===== config.mk =====
export PLATFORM = ihp-sg13g2
export DESIGN_NAME = search_feeder
export DESIGN_NICKNAME = d
export VERILOG_FILES = /design/src/rtl/search_feeder.sv
export SDC_FILE = /design/constraint.sdc
export NUM_CORES = 1
export LEC_CHECK = 0
export BUFFER_PORTS_ARGS = -buffer_cell sg13g2_buf_2
export CAP_MARGIN = 20
export CORE_MARGIN = 20
export CORE_UTILIZATION = 40
export CTS_BUF_LIST = sg13g2_buf_4 sg13g2_buf_8
export CTS_CLUSTER_SIZE = 6
export DETAILED_ROUTE_END_ITERATION = 16
export PLACE_DENSITY_LB_ADDON = 0.3
export SYNTH_ARGS = -nofsm -noshare
export SYNTH_HDL_FRONTEND = slang
export SYNTH_SLANG_ARGS = --single-unit

===== constraint.sdc =====
create_clock -name clk -period 1.39 [get_ports clk]
set_input_delay 0 -clock clk [delete_from_list [all_inputs] [get_ports clk]]
set_output_delay 0 -clock clk [all_outputs]
set_load 0.01 [all_outputs]

===== src/rtl/search_feeder.sv =====
// search_feeder
//
// Job sequencer between the host command interface and one search core.
// A job (S, L) is accepted over a valid/ready handshake, the operands are
// registered onto the core inputs, the core is held in restart for
// KICK_CYCLES cycles, then released and watched for a rising edge of its
// finish level. The core result (or zero on timeout) is returned with the
// job tag over a second valid/ready handshake. One job is in flight at a time.
//
// Ports:
//   clk          clock, all logic on the rising edge
//   reset        asynchronous active-low reset
//   job_valid    host offers a job
//   job_ready    feeder can accept a job (registered)
//   job_S        search state, word 0 in [WORD-1:0]
//   job_L        search limit
//   core_S       registered S driven to the core
//   core_L       registered L driven to the core
//   core_reset   active-high restart of the core (registered)
//   core_finish  core completion level
//   core_outS    core result
//   res_valid    result available (registered, depends on state only)
//   res_ready    host takes the result
//   res_S        captured result, zero on timeout
//   res_tag      tag of the job that produced the result
//   res_timeout  job was aborted by timeout
module search_feeder #(
   parameter int WORD        = 32,
   parameter int NWORDS      = 4,
   parameter int KICK_CYCLES = 2,
   parameter int TIMEOUT     = 1024
) (
   input  logic                   clk,
   input  logic                   reset,
   input  logic                   job_valid,
   output logic                   job_ready,
   input  logic [WORD*NWORDS-1:0] job_S,
   input  logic [WORD-1:0]        job_L,
   output logic [WORD*NWORDS-1:0] core_S,
   output logic [WORD-1:0]        core_L,
   output logic                   core_reset,
   input  logic                   core_finish,
   input  logic [WORD*NWORDS-1:0] core_outS,
   output logic                   res_valid,
   input  logic                   res_ready,
   output logic [WORD*NWORDS-1:0] res_S,
   output logic [7:0]             res_tag,
   output logic                   res_timeout
);

   localparam int CYC_W  = $clog2(TIMEOUT);
   localparam int KICK_W = $clog2(KICK_CYCLES + 1);

   localparam logic [CYC_W-1:0]  CYC_LAST  = CYC_W'(TIMEOUT - 1);
   localparam logic [KICK_W-1:0] KICK_LAST = KICK_W'(KICK_CYCLES - 1);

   typedef enum logic [1:0] {
      IDLE = 2'd0,
      KICK = 2'd1,
      RUN  = 2'd2,
      DONE = 2'd3
   } state_t;

   state_t             state;
   logic [7:0]         job_cnt;
   logic [7:0]         tag;
   logic               finish_q;
   logic [CYC_W-1:0]   cyc_cnt;
   logic [KICK_W-1:0]  kick_cnt;

   always_ff @(posedge clk or negedge reset) begin
      if (!reset) begin
         state       <= IDLE;
         job_ready   <= 1'b1;
         core_reset  <= 1'b1;
         core_S      <= '0;
         core_L      <= '0;
         res_valid   <= 1'b0;
         res_S       <= '0;
         res_tag     <= '0;
         res_timeout <= 1'b0;
         job_cnt     <= '0;
         tag         <= '0;
         finish_q    <= 1'b0;
         cyc_cnt     <= '0;
         kick_cnt    <= '0;
      end else begin
         case (state)
            IDLE: begin
               job_ready  <= 1'b1;
               core_reset <= 1'b1;
               if (job_valid && job_ready) begin
                  core_S    <= job_S;
                  core_L    <= job_L;
                  tag       <= job_cnt;
                  job_cnt   <= job_cnt + 8'd1;   // wraps 255 -> 0
                  kick_cnt  <= '0;
                  job_ready <= 1'b0;
                  state     <= KICK;
               end
            end

            KICK: begin
               // Clearing finish_q here means a core whose finish level is
               // still high on the first RUN cycle is treated as finishing.
               finish_q <= 1'b0;
               if (kick_cnt == KICK_LAST) begin
                  core_reset <= 1'b0;
                  cyc_cnt    <= '0;
                  state      <= RUN;
               end else begin
                  kick_cnt <= kick_cnt + KICK_W'(1);
               end
            end

            RUN: begin
               finish_q <= core_finish;
               // A finish edge takes priority over an expiring timeout.
               if (core_finish && !finish_q) begin
                  res_S       <= core_outS;
                  res_timeout <= 1'b0;
                  res_tag     <= tag;
                  res_valid   <= 1'b1;
                  core_reset  <= 1'b1;
                  state       <= DONE;
               end else if (cyc_cnt == CYC_LAST) begin
                  res_S       <= '0;
                  res_timeout <= 1'b1;
                  res_tag     <= tag;
                  res_valid   <= 1'b1;
                  core_reset  <= 1'b1;
                  state       <= DONE;
               end else begin
                  cyc_cnt <= cyc_cnt + CYC_W'(1);
               end
            end

            DONE: begin
               // Core stays parked in reset and the result fields are frozen
               // until the host takes them.
               if (res_ready) begin
                  res_valid <= 1'b0;
                  job_ready <= 1'b1;
                  state     <= IDLE;
               end
            end

            default: begin
               state <= IDLE;
            end
         endcase
      end
   end

endmodule


===== ihp-sg13g2_excerpts/config.mk =====
# From ihp-sg13g2/config.mk (excerpt)
# A value set with ?= is a default, which the design's own settings replace.
export DONT_USE_CELLS += \
sg13g2_lgcp_1 \
sg13g2_sighold \
sg13g2_slgcp_1 \
sg13g2_dfrbp_2
export IO_PLACER_V ?= Metal2
export IO_PLACER_H ?= Metal3
export CORE_MARGIN ?= 17.5
export PLACE_DENSITY ?= 0.65
export MIN_ROUTING_LAYER    ?= Metal2
export MAX_ROUTING_LAYER    ?= Metal5

===== ihp-sg13g2_excerpts/tech.lef =====
# From ihp-sg13g2/lef/sg13g2_tech.lef (excerpt)
LAYER Metal2
  TYPE ROUTING ;
  DIRECTION VERTICAL ;
  PITCH 0.48 ;
  WIDTH 0.20 ;
END Metal2
LAYER Metal3
  TYPE ROUTING ;
  DIRECTION HORIZONTAL ;
  PITCH 0.42 ;
  WIDTH 0.20 ;
END Metal3
LAYER Metal4
  TYPE ROUTING ;
  DIRECTION VERTICAL ;
  PITCH 0.48 ;
  WIDTH 0.20 ;
END Metal4
LAYER Metal5
  TYPE ROUTING ;
  DIRECTION HORIZONTAL ;
  PITCH 0.42 ;
  WIDTH 0.20 ;
END Metal5
# From ihp-sg13g2/lef/sg13g2_stdcell.lef (excerpt)
SITE CoreSite
  CLASS CORE ;
  SIZE 0.48 BY 3.78 ;
END CoreSite

===== ihp-sg13g2_excerpts/setRC.tcl =====
# From ihp-sg13g2/setRC.tcl (excerpt)
# kohm/um and pF/um, for estimates until the routed wires are extracted.
set_layer_rc -layer Metal2 -resistance 2.53519E-03 -capacitance 1.69121E-04
set_layer_rc -layer Metal3 -resistance 1.54329E-03 -capacitance 1.82832E-04
set_layer_rc -layer Metal4 -resistance 6.31424E-04 -capacitance 1.66454E-04
set_layer_rc -layer Metal5 -resistance 6.84051E-04 -capacitance 8.57431E-05
set_wire_rc -signal -resistance 2.07259E-03 -capacitance 1.73072E-04
set_wire_rc -clock -resistance 2.48603E-03 -capacitance 1.44812E-04

===== ihp-sg13g2_excerpts/cells.lib =====
/* An excerpt, not the whole library; the values are those that the flow read. It holds, for a
   selection of cell families, the type with the most total area after synthesis (run 1). Some cells
   of the worst setup path after synthesis (run 1) are included. Some of that path's arcs have their
   delay table, with only the index points near the path's slews and loads. Where several tables fit
   an arc's edges, the slowest sets its delay; tables that set no delay on this path are left out.
   Other cells, attributes and tables are omitted. */
/* ihp-sg13g2/lib/sg13g2_stdcell_typ_1p20V_25C.lib */
library (sg13g2_stdcell_typ_1p20V_25C) {
  delay_model : table_lookup;
  capacitive_load_unit (1,pf);
  leakage_power_unit : "1pW";
  time_unit : "1ns";
  voltage_unit : "1V";
  input_threshold_pct_fall : 50;
  input_threshold_pct_rise : 50;
  nom_temperature : 25;
  nom_voltage : 1.2;
  output_threshold_pct_fall : 50;
  output_threshold_pct_rise : 50;
  slew_lower_threshold_pct_fall : 20;
  slew_lower_threshold_pct_rise : 20;
  slew_upper_threshold_pct_fall : 80;
  slew_upper_threshold_pct_rise : 80;
  operating_conditions (sg13g2_stdcell_typ_1p20V_25C) {
    process : 1;
    temperature : 25;
    voltage : 1.2;
  }
  lu_table_template (TIMING_DELAY_7x7ds1) {
    variable_1 : input_net_transition;
    variable_2 : total_output_net_capacitance;
  }
  cell (sg13g2_a21o_1) {
    area : 12.7008;
    pin (X) {
      direction : "output";
      function : "((A1*A2)+B1)";
      timing () {
        related_pin : "A2";
        timing_sense : positive_unate;
        timing_type : combinational;
        when : "!B1";
        cell_rise (TIMING_DELAY_7x7ds1) {
          index_1 ("0.0186, 0.0966, 0.174");
          index_2 ("0.001, 0.0234");
          values ( \
            "0.0846909, 0.155278", \
            "0.117911, 0.188922", \
            "0.142171, 0.214277" \
          );
        }
      }
    }
    pin (A1) {
      direction : "input";
      capacitance : 0.00271758;
      rise_capacitance : 0.00270998;
      fall_capacitance : 0.00272519;
    }
    pin (A2) {
      direction : "input";
      capacitance : 0.00280734;
      rise_capacitance : 0.00285139;
      fall_capacitance : 0.00276328;
    }
    pin (B1) {
      direction : "input";
      capacitance : 0.00263163;
      rise_capacitance : 0.00269596;
      fall_capacitance : 0.00256731;
    }
  }
  cell (sg13g2_buf_4) {
    area : 14.5152;
    cell_leakage_power : 337.354;
    pin (X) {
      direction : "output";
      function : "A";
      timing () {
        related_pin : "A";
        timing_sense : positive_unate;
        timing_type : combinational;
        cell_fall (TIMING_DELAY_7x7ds1) {
          index_1 ("0.0186, 0.0966");
          index_2 ("0.001, 0.0936");
          values ( \
            "0.0624446, 0.126646", \
            "0.0998451, 0.165055" \
          );
        }
      }
    }
    pin (A) {
      direction : "input";
      capacitance : 0.00370215;
      rise_capacitance : 0.0038592;
      fall_capacitance : 0.00354511;
    }
  }
  cell (sg13g2_dfrbpq_1) {
    area : 48.9888;
    cell_leakage_power : 510.516;
    pin (Q) {
      direction : "output";
      function : "IQ";
      timing () {
        related_pin : "CLK";
        timing_sense : non_unate;
        timing_type : rising_edge;
        cell_rise (TIMING_DELAY_7x7ds1) {
          index_1 ("0.0186, 0.0966");
          index_2 ("0.001, 0.0234");
          values ( \
            "0.156312, 0.221556", \
            "0.193883, 0.259702" \
          );
        }
      }
    }
    pin (CLK) {
      direction : "input";
      capacitance : 0.00276968;
      rise_capacitance : 0.00296935;
      fall_capacitance : 0.00253673;
    }
    pin (D) {
      direction : "input";
      capacitance : 0.00141962;
      rise_capacitance : 0.00140953;
      fall_capacitance : 0.00142972;
    }
    pin (RESET_B) {
      direction : "input";
      capacitance : 0.00508666;
      rise_capacitance : 0.00509659;
      fall_capacitance : 0.00507838;
    }
    ff (IQ,IQN) {
      clear : "RESET_B'";
      clocked_on : "CLK";
      next_state : "D";
    }
  }
  cell (sg13g2_mux2_1) {
    area : 18.144;
    cell_leakage_power : 246.339;
    pin (X) {
      direction : "output";
      function : "(!S*A0)+(S*A1)";
    }
    pin (A0) {
      direction : "input";
      capacitance : 0.00278055;
      rise_capacitance : 0.00282301;
      fall_capacitance : 0.00273808;
    }
    pin (A1) {
      direction : "input";
      capacitance : 0.00288461;
      rise_capacitance : 0.0029269;
      fall_capacitance : 0.00284232;
    }
    pin (S) {
      direction : "input";
      capacitance : 0.00505031;
      rise_capacitance : 0.00509659;
      fall_capacitance : 0.00500403;
    }
  }
  cell (sg13g2_nand2_1) {
    area : 7.2576;
    cell_leakage_power : 81.2456;
    pin (Y) {
      direction : "output";
      function : "!(A*B)";
    }
    pin (A) {
      direction : "input";
      capacitance : 0.00288593;
      rise_capacitance : 0.00292764;
      fall_capacitance : 0.00284422;
    }
    pin (B) {
      direction : "input";
      capacitance : 0.00297812;
      rise_capacitance : 0.00309603;
      fall_capacitance : 0.0028602;
    }
  }
  cell (sg13g2_nand4_1) {
    area : 10.8864;
    pin (Y) {
      direction : "output";
      function : "!(A*B*C*D)";
      timing () {
        related_pin : "C";
        timing_sense : negative_unate;
        timing_type : combinational;
        cell_fall (TIMING_DELAY_7x7ds1) {
          index_1 ("0.0186, 0.0966");
          index_2 ("0.001, 0.0234");
          values ( \
            "0.0791897, 0.257114", \
            "0.10484, 0.287102" \
          );
        }
      }
    }
    pin (A) {
      direction : "input";
      capacitance : 0.00287103;
      rise_capacitance : 0.00290247;
      fall_capacitance : 0.00283958;
    }
    pin (B) {
      direction : "input";
      capacitance : 0.00301034;
      rise_capacitance : 0.00310698;
      fall_capacitance : 0.00291369;
    }
    pin (C) {
      direction : "input";
      capacitance : 0.00302907;
      rise_capacitance : 0.00313842;
      fall_capacitance : 0.00291972;
    }
    pin (D) {
      direction : "input";
      capacitance : 0.00299934;
      rise_capacitance : 0.00312127;
      fall_capacitance : 0.00287742;
    }
  }
  cell (sg13g2_o21ai_1) {
    area : 9.072;
    cell_leakage_power : 126.64;
    pin (Y) {
      direction : "output";
      function : "!((A1+A2)*B1)";
    }
    pin (A1) {
      direction : "input";
      capacitance : 0.00337155;
      rise_capacitance : 0.00346418;
      fall_capacitance : 0.00327892;
    }
    pin (A2) {
      direction : "input";
      capacitance : 0.0033406;
      rise_capacitance : 0.00352754;
      fall_capacitance : 0.00315366;
    }
    pin (B1) {
      direction : "input";
      capacitance : 0.00320963;
      rise_capacitance : 0.00329962;
      fall_capacitance : 0.00311964;
    }
  }
  cell (sg13g2_or4_1) {
    area : 14.5152;
    pin (X) {
      direction : "output";
      function : "(A+B+C+D)";
      timing () {
        related_pin : "C";
        timing_sense : positive_unate;
        timing_type : combinational;
        cell_fall (TIMING_DELAY_7x7ds1) {
          index_1 ("0.0966, 0.174");
          index_2 ("0.001, 0.0234, 0.039");
          values ( \
            "0.191865, 0.279143, 0.320768", \
            "0.213231, 0.301363, 0.343039" \
          );
        }
      }
    }
    pin (A) {
      direction : "input";
      capacitance : 0.00258785;
      rise_capacitance : 0.00260102;
      fall_capacitance : 0.00257468;
    }
    pin (B) {
      direction : "input";
      capacitance : 0.00249715;
      rise_capacitance : 0.00253225;
      fall_capacitance : 0.00246206;
    }
    pin (C) {
      direction : "input";
      capacitance : 0.00246439;
      rise_capacitance : 0.00251537;
      fall_capacitance : 0.00241342;
    }
    pin (D) {
      direction : "input";
      capacitance : 0.00238229;
      rise_capacitance : 0.00248657;
      fall_capacitance : 0.00227801;
    }
  }
}

### Word-level counts from Yosys, hierarchy flattened

Index checks and enable logic that the tools add are counted.

| storage, ports and cells | value |
|---|---|
| register bits after elaboration | 331 |
| input port bits | 293 |
| output and inout bits | 300 |

| operators by class | value |
|---|---|
| add/sub/neg operators | 3 |
| eq/ne operators | 12 |
| multiplexer cells | 28 |
| reductions and logical operators | 18 |

Operator list:

| operator | count |
|---|---|
| 128-bit 2-to-1 mux | 2 |
| 10-bit 2-to-1 mux | 3 |
| 10-bit case mux with 2 select lines | 1 |
| 8-bit 2-to-1 mux | 2 |
| 2-bit 2-to-1 mux | 7 |
| 2-bit != test, second input constant | 6 |
| 10-bit by 1-bit adder with 10-bit output, second input constant | 1 |
| 10-bit == test, second input constant | 1 |
| 2-bit nonzero test | 5 |
| 3-bit AND reduction | 3 |
| 8-bit by 1-bit adder with 8-bit output, second input constant | 1 |
| 2-bit case mux with 4 select lines | 1 |
| 4-bit AND reduction | 2 |
| 1-bit 2-to-1 mux | 7 |
| 1-bit case mux with 2 select lines | 3 |
| 2-bit AND reduction | 3 |
| 2-bit by 1-bit == test with 1-bit output, second input constant | 2 |
| 2-bit == test, second input constant | 2 |
| 2-bit case mux with 2 select lines | 1 |
| 3-bit != test, second input constant | 1 |
| 1-bit case mux with 3 select lines | 1 |
| 3-bit nonzero test | 1 |
| 2-bit by 1-bit adder with 2-bit output, second input constant | 1 |
| 1-bit logical AND | 2 |
| other kinds (2) | 2 |

### Longest topological paths before layout

Gate-level depths: netlist (run 1).

| logic depth | value |
|---|---|
| depth in word-level cells | 4 |
| gate-level depth with buffers | 8 |
| mapped depth without buffers | 4 |

### Worst setup path before layout (run 1)

No wires, ideal clock.

| timing | value |
|---|---|
| kind | register to register |
| from | register cyc_cnt[6] |
| to | register cyc_cnt[4] |
| library setup time | 0.117 ns |
| arrival time | 0.963 ns |
| path slack | 0.310 ns |
| stages on the path, launching flop included | 8 |
| buffers on the path | 3 |
| cell sequence | dfrbpq_1 > buf_8 > nand4_1 > or4_1 > buf_4 > a22oi_1 > buf_2 > a21o_1 |

| between the ends | value |
|---|---|
| cells in the longest elaborated chain, start to end | 3 |

RTL lines:

| what | line | source |
|---|---|---|
| start, declared | 68 | `logic [CYC_W-1:0] cyc_cnt;` |
| start signal, assigned | 134 | `cyc_cnt <= cyc_cnt + CYC_W'(1);` |
| 10-bit == test | 126 | `end else if (cyc_cnt == CYC_LAST) begin` |
| 2-bit != test (no line) | n/a |  |
| 4-bit AND reduction (no line) | n/a |  |

Every way passes these cells.
A chain may end at the register's enable or synchronous reset.

### Worst setup path after layout (run 1)

| timing | value |
|---|---|
| from | register cyc_cnt[4] |
| to | register res_S[102] |

| between the ends | value |
|---|---|
| cells in the longest elaborated chain, start to end | 3 |

RTL lines:

| what | line | source |
|---|---|---|
| 10-bit == test | 126 |  |
| 2-bit nonzero test (no line) | n/a |  |
| 2-bit AND reduction (no line) | n/a |  |
| end signal, assigned | 120 | `res_S <= core_outS;` |
| end, declared | 46 | `output logic [WORD*NWORDS-1:0] res_S,` |

Every way passes these cells.

### The excerpt's cells in the synthesized netlist (run 1)

Cells by type:

| cell type | count | area (µm²) |
|---|---|---|
| dfrbpq_1 | 331 | 16215.3 |
| mux2_1 | 179 | 3247.8 |
| nand2_1 | 270 | 1959.6 |
| o21ai_1 | 137 | 1242.9 |
| buf_4 | 21 | 304.8 |
| nand4_1 | 6 | 65.3 |
| a21o_1 | 5 | 63.5 |
| or4_1 | 2 | 29.0 |
| other types (21) | 138 | 1391.3 |
| total | 1089 | 24519.5 |

### Slew, load and delay along the worst setup path after synthesis (run 1)

No wires, ideal clock.

| launch | value |
|---|---|
| kind | register to register |
| clock arrival at the launching flip-flop | 0.0000 ns |

Arc by arc:

| cell type | pins | transitions | input transition (ns) | fanout | load (pF) | arc delay (ns) |
|---|---|---|---|---|---|---|
| dfrbpq_1 | CLK->Q | rise->rise | 0.0000 | 1 | 0.0087 | 0.1698 |
| buf_8 | A->X | rise->rise | 0.0467 | 6 | 0.0176 | 0.0760 |
| nand4_1 | C->Y | rise->fall | 0.0237 | 3 | 0.0109 | 0.1594 |
| or4_1 | C->X | fall->fall | 0.1568 | 1 | 0.0036 | 0.2185 |
| buf_4 | A->X | fall->fall | 0.0451 | 4 | 0.0117 | 0.0826 |
| a22oi_1 | B2->Y | fall->rise | 0.0251 | 1 | 0.0027 | 0.0611 |
| buf_2 | A->X | rise->rise | 0.0667 | 5 | 0.0143 | 0.0996 |
| a21o_1 | A2->X | rise->rise | 0.0424 | 1 | 0.0014 | 0.0961 |

| end of the path | value |
|---|---|
| arrival time | 0.9632 ns |
| required time | 1.2732 ns |
| path slack | 0.3100 ns |

==> results.cfg, run 1 <==
[synth]
synth_area_per_cell_um2 = 22.5
synth_xor_area_share_pct = 0.474
yosys.area_share.simple_pct = 10.2
syn_nets = 1382
synth_area_um2 = 24500
synthCells = 1089
seq_area_frac_synth_pct = 66.1
synth.distinct_cells = 29
synth-compound-area-share_pct = 5.83
yosysWarningCount = 1
synth.mux.area_fraction_pct = 13.2
synth_comb_area_leader = multiplexers
ys_seq_elements = 331

[timing]
drv_fanout = 0
worst-slew-pin-transition_ns = 0.308
clock_skew_ns = 0.0110
hold_violations = 0
tns_ns = 0
fmax_mhz = 768
post-route-period-util_pct = 93.7
hold_slack_ns = 0.0418
setup_viol = 0
drv_slew = 0
relSlewSlack_pct = 87.7
rsz0062_at_grt = no
fin_crit_ns = 1.30

[floorplanning]
die-width_um = 288
start_util_pct = 41.0
n_tap_cell = 0
chipHeight_um = 288
die_area_um2 = 82700
io_pins = 593
rows = 64
core_region_area_um2 = 59800

[clock_network]
cts_buffers = 65
cts_buffer_depth = 3
h-tree-depth = 3
cts_sinks = 331
path_clk_slew_ns = 0.03
clk_latency_ns = 0.30
cts_root_buf = buf_8
cts_tree = done

[setup_path]
crit_path_start_kind = flop
cp_max_fo = 7
crit_start = cyc_cnt[4]
endpoint_kind = flop
crit_arrival_ns = 1.48
worstSetupPathType = reg2reg
r2r_start = cyc_cnt[4]
cp.required_ns = 1.56

[global_routing]
antenna_found_initial = 0
grt_pass1_vias = 13000
grt_pass1_wl_mm = 102
grtUsagemetal4_pct = 0.528
grtUsagemetal2_pct = 26.1
grt_use_metal3_pct = 17.6
grt_use_total_pct = 10.8
grt_overflow = 0
grt_busiest_layer = Metal2
grt_max_degree = 9

[finish]
num-nets-final = 2442
diodes = 0
drive_above_1_share_pct = 33.3
area_growth_pct = 50.5
n_fill_cell = 2761

[drt]
num_vias = 12200
wl_metal4_mm = 2.32
wl_metal3_mm = 32.6
vias_per_cell = 5.67
drt_iter0_markers = 755
wirelength_mm = 71.5
drc = 0
drt-metal2-wl_mm = 36.5
antenna_left = 0
dr.pass1.iters = 5
wl_per_cell_um = 33.3

[placement]
hpwlAfterDp_mm = 51.1
gp_congestion = 0.623
port_buffers = 592

[pwr]
power_mw = 37.4
p_leak_nw = 1800
power-per-cell-area_nw_per_um2 = 1010
ir_drop_uv = 16400

[flow_run]
maxCapViolCount = 0

[min_path]
holdCritPathClass = in2async

[outcome]
outcome = finished, final reports clean
## power by group
| part | switching (mW) | total (mW) | internal (mW) |
|---|---|---|---|
| sequential | 1.72 | 20.8 | 19.1 |
| clock | 2.54 | 5.98 | 3.44 |
| combinational | 5.05 | 10.6 | 5.55 |
| total | 9.32 | 37.4 | 28.1 |
## cell type report
| cell class | instances | area [µm²] | share of cell area (%) |
|---|---|---|---|
| Clock inverter | 2 | 16.3 | 0.0443 |
| Inverter | 14 | 76.2 | 0.207 |
| Clock buffer | 65 | 1530 | 4.16 |
| Multi-Input combinational cell | 666 | 7310 | 19.8 |
| Sequential cell | 331 | 16200 | 44.0 |
| Timing Repair Buffer | 1071 | 11700 | 31.8 |
## layout by cell type, fill, tap and decap left out, drive strengths merged
cell and n:
buf 846, dfrbpq 331, dlygate4sd3 290, nand2 271, mux2 179, o21ai 137, inv 16, nand3 8
a22oi 8, nor2 7, nand2b 6, nand4 6, nor3 6, xnor2 6, nor2b 5, a21o 5
and2 5, nor4 5, a21oi 4, or2 2, or4 2, xor2 2, nand3b 1, and3 1
## logic make-up (layout without fill, tap and decap cells)
group	count (synthesis)	in the layout
AOI/OAI and AO/OA	154	154
xor gates and xnor gates	8	8
buffers and inverters	92	1152
DFF	331	331
muxes	179	179
and+or+nand+nor	325	325
## path summary, 6_finish.rpt
check                      cells past startpoint    endpoint  slack, ns
setup / recovery                               7  res_S[102]       0.09
hold / removal                                 2   res_S[22]       0.04
setup reg to reg                               7  res_S[102]       0.09
hold reg to reg                                1  job_cnt[7]       0.28
max in group asynchronous                      4   res_S[60]       0.82
min in group clk                               4  job_cnt[4]       0.05
## Yosys cell counts (all sizes together)
| cell type | count | area [µm²] |
|---|---|---|
| inv | 14 | 76.2 |
| dfrbpq | 331 | 16200 |
| nor2b | 5 | 45.4 |
| nand3b | 1 | 12.7 |
| nor3 | 6 | 54.4 |
| xor2 | 2 | 29.0 |
| a21o | 5 | 63.5 |
| nand2b | 6 | 54.4 |
| a22oi | 8 | 86.8 |
| nand4 | 6 | 65.3 |
| nor4 | 5 | 76.2 |
| and3 | 1 | 12.7 |
| buf | 78 | 924 |
| and2 | 5 | 45.4 |
| or4 | 2 | 29.0 |
| nor2 | 7 | 54.4 |
| nand2 | 271 | 1970 |
| o21ai | 137 | 1240 |
| nand3 | 8 | 72.6 |
| mux2 | 179 | 3250 |
| or2 | 2 | 18.1 |
| xnor2 | 6 | 87.1 |
| a21oi | 4 | 36.3 |
## worst max-delay path: stages, from the launching register on
cell      delay (ns)
dfrbpq_1        0.23
nand4_1         0.17
or4_1           0.25
buf_4           0.12
buf_1           0.12
buf_1           0.15
nand2_1         0.07
o21ai_1         0.07
## flip-flops by register name, summed over array words and instances (netlist names)
signal	count
core_L	32
core_S	128
core_reset	1
cyc_cnt	10
finish_q	1
job_cnt	8
job_ready	1
kick_cnt	2
res_S	128
res_tag	8
res_timeout	1
res_valid	1
state	2
tag	8
## routing by layer
layer	up-vias	part of all wire, %
Metal5	-	0.070
Metal4	6	3.2
Metal3	282	46
Metal2	5829	51
Metal1	6064	-
## what timing repair did
| item | CTS | global route |
|---|---|---|
| setup buffers | 0 | 1 |
| pin swaps | 0 | 1 |
| resized for setup | 1 | 8 |
| gates cloned | 0 | 0 |
| hold buffers | 290 | 0 |
| endpoints found under the setup margin | 8 | 73 |
| endpoints found under the hold margin | 292 | 0 |
## per-stage QoR
stage               area, µm²  util (%)  cells  worst slack [ns]
CTS                     36900      61.7   2148            0.0634
floorplan               24500         -   1089             0.310
global route            36900      61.7   2149            0.0110
detailed placement      30600      51.1   1791           -0.0188
global placement        30600      51.1   1790            0.0972
finish                  36900      61.7   2149            0.0881
Note: power is estimated with default switching activity, not from simulation.
==> run 2: changes to the inputs <==
Settings changed: CORE_ASPECT_RATIO set to 0.6, CTS_CLUSTER_SIZE 6 to unset.
==> run 2 against run 1 <==
Via count decreased by 0.89%. Worst setup slack better by 0.010 ns. Clock power shrank 9.4%. Register-to-register slack barely moved. Cell area fell by 0.29%. Die area up 0.79%. Worst hold slack gained 0.025 ns. Final cell count decreased by 0.88%.
==> results.cfg, run 2 (same netlist as run 1, synthesis figures left out) <==
[outcome]
outcome = finished, final reports clean

[floorplanning]
n_tap_cell = 0
die-width_um = 360
start_util_pct = 40.6
core_region_area_um2 = 60300
chipHeight_um = 232
rows = 50
io_pins = 593
die_area_um2 = 83400

[pwr]
clkPwrFrac_pct = 14.7
p_sw_mw = 9.18
power_frac_seq_pct = 56.3
p_int_mw = 27.8
ir_drop_uv = 33000
power-per-cell-area_nw_per_um2 = 1000
combPwrFrac_pct = 29.0
p_sw_share_pct = 24.8
p_leak_nw = 1840

[global_routing]
grt_max_degree = 9
grt_overflow = 0
grt_pass1_wl_mm = 103
grt_pass1_vias = 12900
antenna_found_initial = 0
grt_use_total_pct = 10.8

[timing]
rsz0062_at_grt = no
hold_slack_ns = 0.0673
worst-slew-pin-transition_ns = 0.270
relSlewSlack_pct = 89.2
post-route-period-util_pct = 92.9
clock_skew_ns = 0.00794
drv_slew = 0
setup_slack_ns = 0.0985
setup_viol = 0
hold_violations = 0
drv_fanout = 0
fin_crit_ns = 1.29
fmax_mhz = 774
tns_ns = 0

[placement]
port_buffers = 592
placed_cells_incl_taps = 1782
pre_cts_ws_ns = 0.0671
gp_congestion = 0.612
hpwlAfterDp_mm = 52.5

[clock_network]
clk_latency_ns = 0.31
cts_tree = done
cts_root_buf = buf_8
cts_sinks = 331
h-tree-depth = 3
cts_buffer_depth = 3
cts_buffers = 51
path_clk_slew_ns = 0.03
postCtsSetupRepairBufs = 0

[finish]
area_growth_pct = 50.0
n_fill_cell = 2803
reg_top3 = core_S: 128 flops, res_S: 128 flops, core_L: 32 flops
final_common_cell = buf_2
layout_common_cells = 616 x buf_2, 331 x dfrbpq_1, 290 x dlygate4sd3_1, 270 x nand2_1, 179 x mux2_1
drive_above_1_share_pct = 33.2
fin_cells = 2130
num-nets-final = 2418
diodes = 0

[setup_path]
regToRegSetupSlack_ns = 0.1
slowest_stage = dfrbpq_1
cp_num_buf_inv = 2
path_cells = or2_1, nor2_1, buf_2, buf_1, mux2_1
endpoint_kind = flop
cpLargestDelayFamily = buffers and inverters
cp_max_fo = 8
crit_arrival_ns = 1.47
cp.required_ns = 1.57
slowest_delay_ns = 0.22
crit_path_start_kind = flop
worstSetupPathType = reg2reg

[drt]
drt-metal2-wl_mm = 38.2
dr.pass1.iters = 4
wl_metal3_mm = 31.4
wl_per_cell_um = 33.7
wl_metal4_mm = 2.04
antenna_left = 0
drt_iter0_markers = 669
num_vias = 12100
top_layer = Metal5
vias_per_cell = 5.67
drc = 0
wirelength_mm = 71.7

[min_path]
holdCritPathClass = in2reg

[flow_run]
maxCapViolCount = 0
==> run 2: cell count changes in the layout (fill, tap and decap cells not counted) <==
cell,delta
nor2_1,+1
buf_1,-12
nor2_2,-1
dfrbpq_2,-1
buf_2,-9
inv_1,-1
buf_8,+3
dfrbpq_1,+1
==> run 2: what timing repair did <==
item                       CTS  global route
setup endpoints to repair    0            41
gates resized for setup      0             4
hold endpoints to repair   293             0
hold buffers               290             0
==> run 2: area by class of cell <==
cell class | instances | area, µm² | area share [%]
clock buffer | 57 | 1340 | 3.65
multi-input combinational | 666 | 7310 | 19.9
sequential | 331 | 16200 | 44.1
timing repair buffer | 1061 | 11800 | 32.2
clock inverter | 1 | 10.9 | 0.0296
inverter | 14 | 76.2 | 0.207
==> run 2: final timing paths <==
check	from	to	cells past startpoint
max in group asynchronous	reset	core_S[108]	4
hold reg to reg	job_cnt[7]	job_cnt[7]	1
min in group asynchronous	reset	res_S[6]	2
hold / removal	job_valid	job_cnt[4]	5
setup reg to reg	state[1]	core_S[65]	5
setup / recovery	state[1]	core_S[65]	5
==> run 2: worst min-delay path: cells and delay by family <==
family | cells | cell delay (ns)
buffers and inverters | 2 | 0.16
xor gates and xnor gates | 1 | 0.05
and+or+nand+nor | 2 | 0.13
==> run 2: routing by layer <==
| layer | up-vias | GRT usage (%) |
|---|---|---|
| Metal1 | 6024 | - |
| Metal5 | - | 0 |
| Metal2 | 5773 | 26.2 |
| Metal4 | 4 | 0.383 |
| Metal3 | 272 | 17.4 |
==> run 2: stage by stage <==
stage	total power, mW	util (%)	cell area [µm²]
global route	38.5	61.0	36800
global placement	30.7	50.9	30700
CTS	36.9	61.0	36800
detailed placement	30.9	50.9	30700
finish	37.0	61.0	36800
floorplan	25.5	-	24500
==> run 2: power groups by stage <==
stage | Clock, mW | Sequential [mW] | Combinational [mW]
6_report | 5.42 | 20.8 | 10.7
3_3_place_gp | 0 | 20.8 | 9.95
2_1_floorplan | 0 | 21.3 | 4.20
5_1_grt | 5.85 | 21.2 | 11.5
3_5_place_dp | 0 | 20.8 | 10.1
4_1_cts | 5.50 | 20.7 | 10.6
==> run 3: changes to the inputs <==
Settings changed: CORE_MARGIN 20 to 25, GPL_TIMING_DRIVEN set to 0.
==> run 3 against run 2 <==
Non-clock buffer count increased by 26. Worst setup slack got worse by 0.039 ns. Total power grew 2.4%. Global-route usage rose by 0.10 points. Fmax down 2.9%.
==> results.cfg, run 3 (same netlist as run 1, synthesis figures left out) <==
[pwr]
p_int_mw = 28.4
combPwrFrac_pct = 30.9
p_sw_share_pct = 25.1
p_leak_nw = 1790
ir_drop_uv = 26700
clkPwrFrac_pct = 14.5
p_sw_mw = 9.48
power-per-cell-area_nw_per_um2 = 1000
power_frac_seq_pct = 54.6

[setup_path]
cp.required_ns = 1.57
cp_num_buf_inv = 7
crit_arrival_ns = 1.51
slowest_stage = or4_1
path_cells = buf_8, buf_8, nand3b_1, or4_1, buf_8, buf_16, buf_16, buf_4, buf_8, nand2_1, o21ai_1
crit_path_start_kind = flop
path_common_cell = buf_8
worstSetupPathType = reg2reg
slowest_delay_ns = 0.23
cpLargestDelayFamily = buffers and inverters
cp_max_fo = 8
endpoint_kind = flop

[placement]
hpwlAfterDp_mm = 57.3
gp_congestion = 0.597
placed_cells_incl_taps = 1806
pre_cts_ws_ns = -0.539
port_buffers = 592

[drt]
wirelength_mm = 77.6
antenna_left = 0
drt_iter0_markers = 1042
num_vias = 12500
drc = 0
dr.pass1.iters = 5
wl_per_cell_um = 36.0
vias_per_cell = 5.80

[floorplanning]
die-width_um = 370
rows = 50
n_tap_cell = 0
start_util_pct = 40.7
io_pins = 593
die_area_um2 = 89400
core_region_area_um2 = 60200
chipHeight_um = 242

[finish]
reg_top3 = core_S: 128 flops, res_S: 128 flops, core_L: 32 flops
area_growth_pct = 54.2
fin_cells = 2157
multi_input_comb_area_um2 = 7330
diodes = 0
post-route-util_pct = 62.8
n_fill_cell = 2752
final_common_cell = buf_2
drive_above_1_share_pct = 36.7
num-nets-final = 2444
layout_common_cells = 634 x buf_2, 330 x dfrbpq_1, 291 x dlygate4sd3_1, 264 x nand2_1, 179 x mux2_1
seqCellArea_um2 = 16200

[flow_run]
maxCapViolCount = 0

[timing]
drv_slew = 0
setup_slack_ns = 0.0595
rsz0062_at_grt = yes
clock_skew_ns = 0.00833
hold_violations = 0
worst-slew-pin-transition_ns = 0.257
post-route-period-util_pct = 95.7
fin_crit_ns = 1.33
fmax_mhz = 752
hold_slack_ns = 0.236
relSlewSlack_pct = 89.8
tns_ns = 0
setup_viol = 0
drv_fanout = 0

[clock_network]
cts_buffers = 51
path_clk_slew_ns = 0.03
cts_root_buf = buf_8
clk_latency_ns = 0.30
h-tree-depth = 3
cts_tree = done
cts_buffer_depth = 3
cts_sinks = 331

[global_routing]
grt_use_total_pct = 10.9
grt_overflow = 0
grt_max_degree = 9
grt_pass1_wl_mm = 110
grt_pass1_vias = 13400
antenna_found_initial = 0

[min_path]
holdCritPathClass = in2reg

[outcome]
outcome = finished, final reports clean
==> run 3: cell count changes in the layout (fill, tap and decap cells not counted), moves of 4 or more <==
cell	change
buf_1	-50
buf_4	+29
buf_8	+25
buf_2	+18
nand2_1	-6
nand2_2	+6
buf_16	+4
==> run 3: layer usage <==
metal / wire, µm / global-route usage (%) / vias to the layer above
Metal3: 30300 / 15.6 / 437
Metal4: 4610 / 1.25 / 0
Metal2: 42700 / 28.1 / 5992
Metal5: 0 / 0 / -
Metal1: - / - / 6076
==> run 3: what timing repair did <==
action | in CTS | in global routing
setup buffers | 1 | 0
pin swaps | 0 | 7
gates resized for setup | 110 | 61
endpoints found under the setup margin | 286 | 250
hold endpoints to repair | 294 | 0
hold buffers | 291 | 0
==> run 3: final cells by class <==
cell class,count,share of cell area (%)
Timing Repair Buffer,1009,31.0
Inverter,14,0.201
Buffer,78,2.85
Clock buffer,58,3.62
Clock inverter,1,0.0192
Sequential cell,331,42.9
Multi-Input combinational cell,666,19.4
==> run 3: final timing paths <==
kind,cells past startpoint,to,start,slack (ns)
max reg2reg,11,res_S[66],state[1],0.06
max,11,res_S[66],state[1],0.06
max in group asynchronous,6,core_S[59],reset,0.38
min,4,res_S[13],core_outS[13],0.24
min in group asynchronous,3,core_S[119],reset,0.30
min reg2reg,1,job_cnt[7],job_cnt[7],0.28
==> run 3: power groups by stage <==
stage | clock network, mW | logic [mW] | registers (mW)
after floorplan | 0 | 4.20 | 21.3
after global placement | 0 | 10.1 | 20.7
after detailed placement | 0 | 10.5 | 20.6
after CTS | 5.52 | 11.3 | 20.6
after global routing | 5.89 | 12.6 | 21.0
final | 5.50 | 11.7 | 20.7
==> run 3: metrics by stage <==
step | power, mW | instance area, µm²
3_3_place_gp | 30.8 | 29900
6_report | 37.8 | 37800
4_1_cts | 37.4 | 37400
5_1_grt | 39.5 | 37800
3_5_place_dp | 31.1 | 30800
2_1_floorplan | 25.5 | 24500
==> run 3: worst min-delay path: cells and delay by family <==
family | cells | cell delay [ns]
AOI/OAI and AO/OA | 1 | 0.04
and+or+nand+nor | 1 | 0.03
buffers and inverters | 2 | 0.43
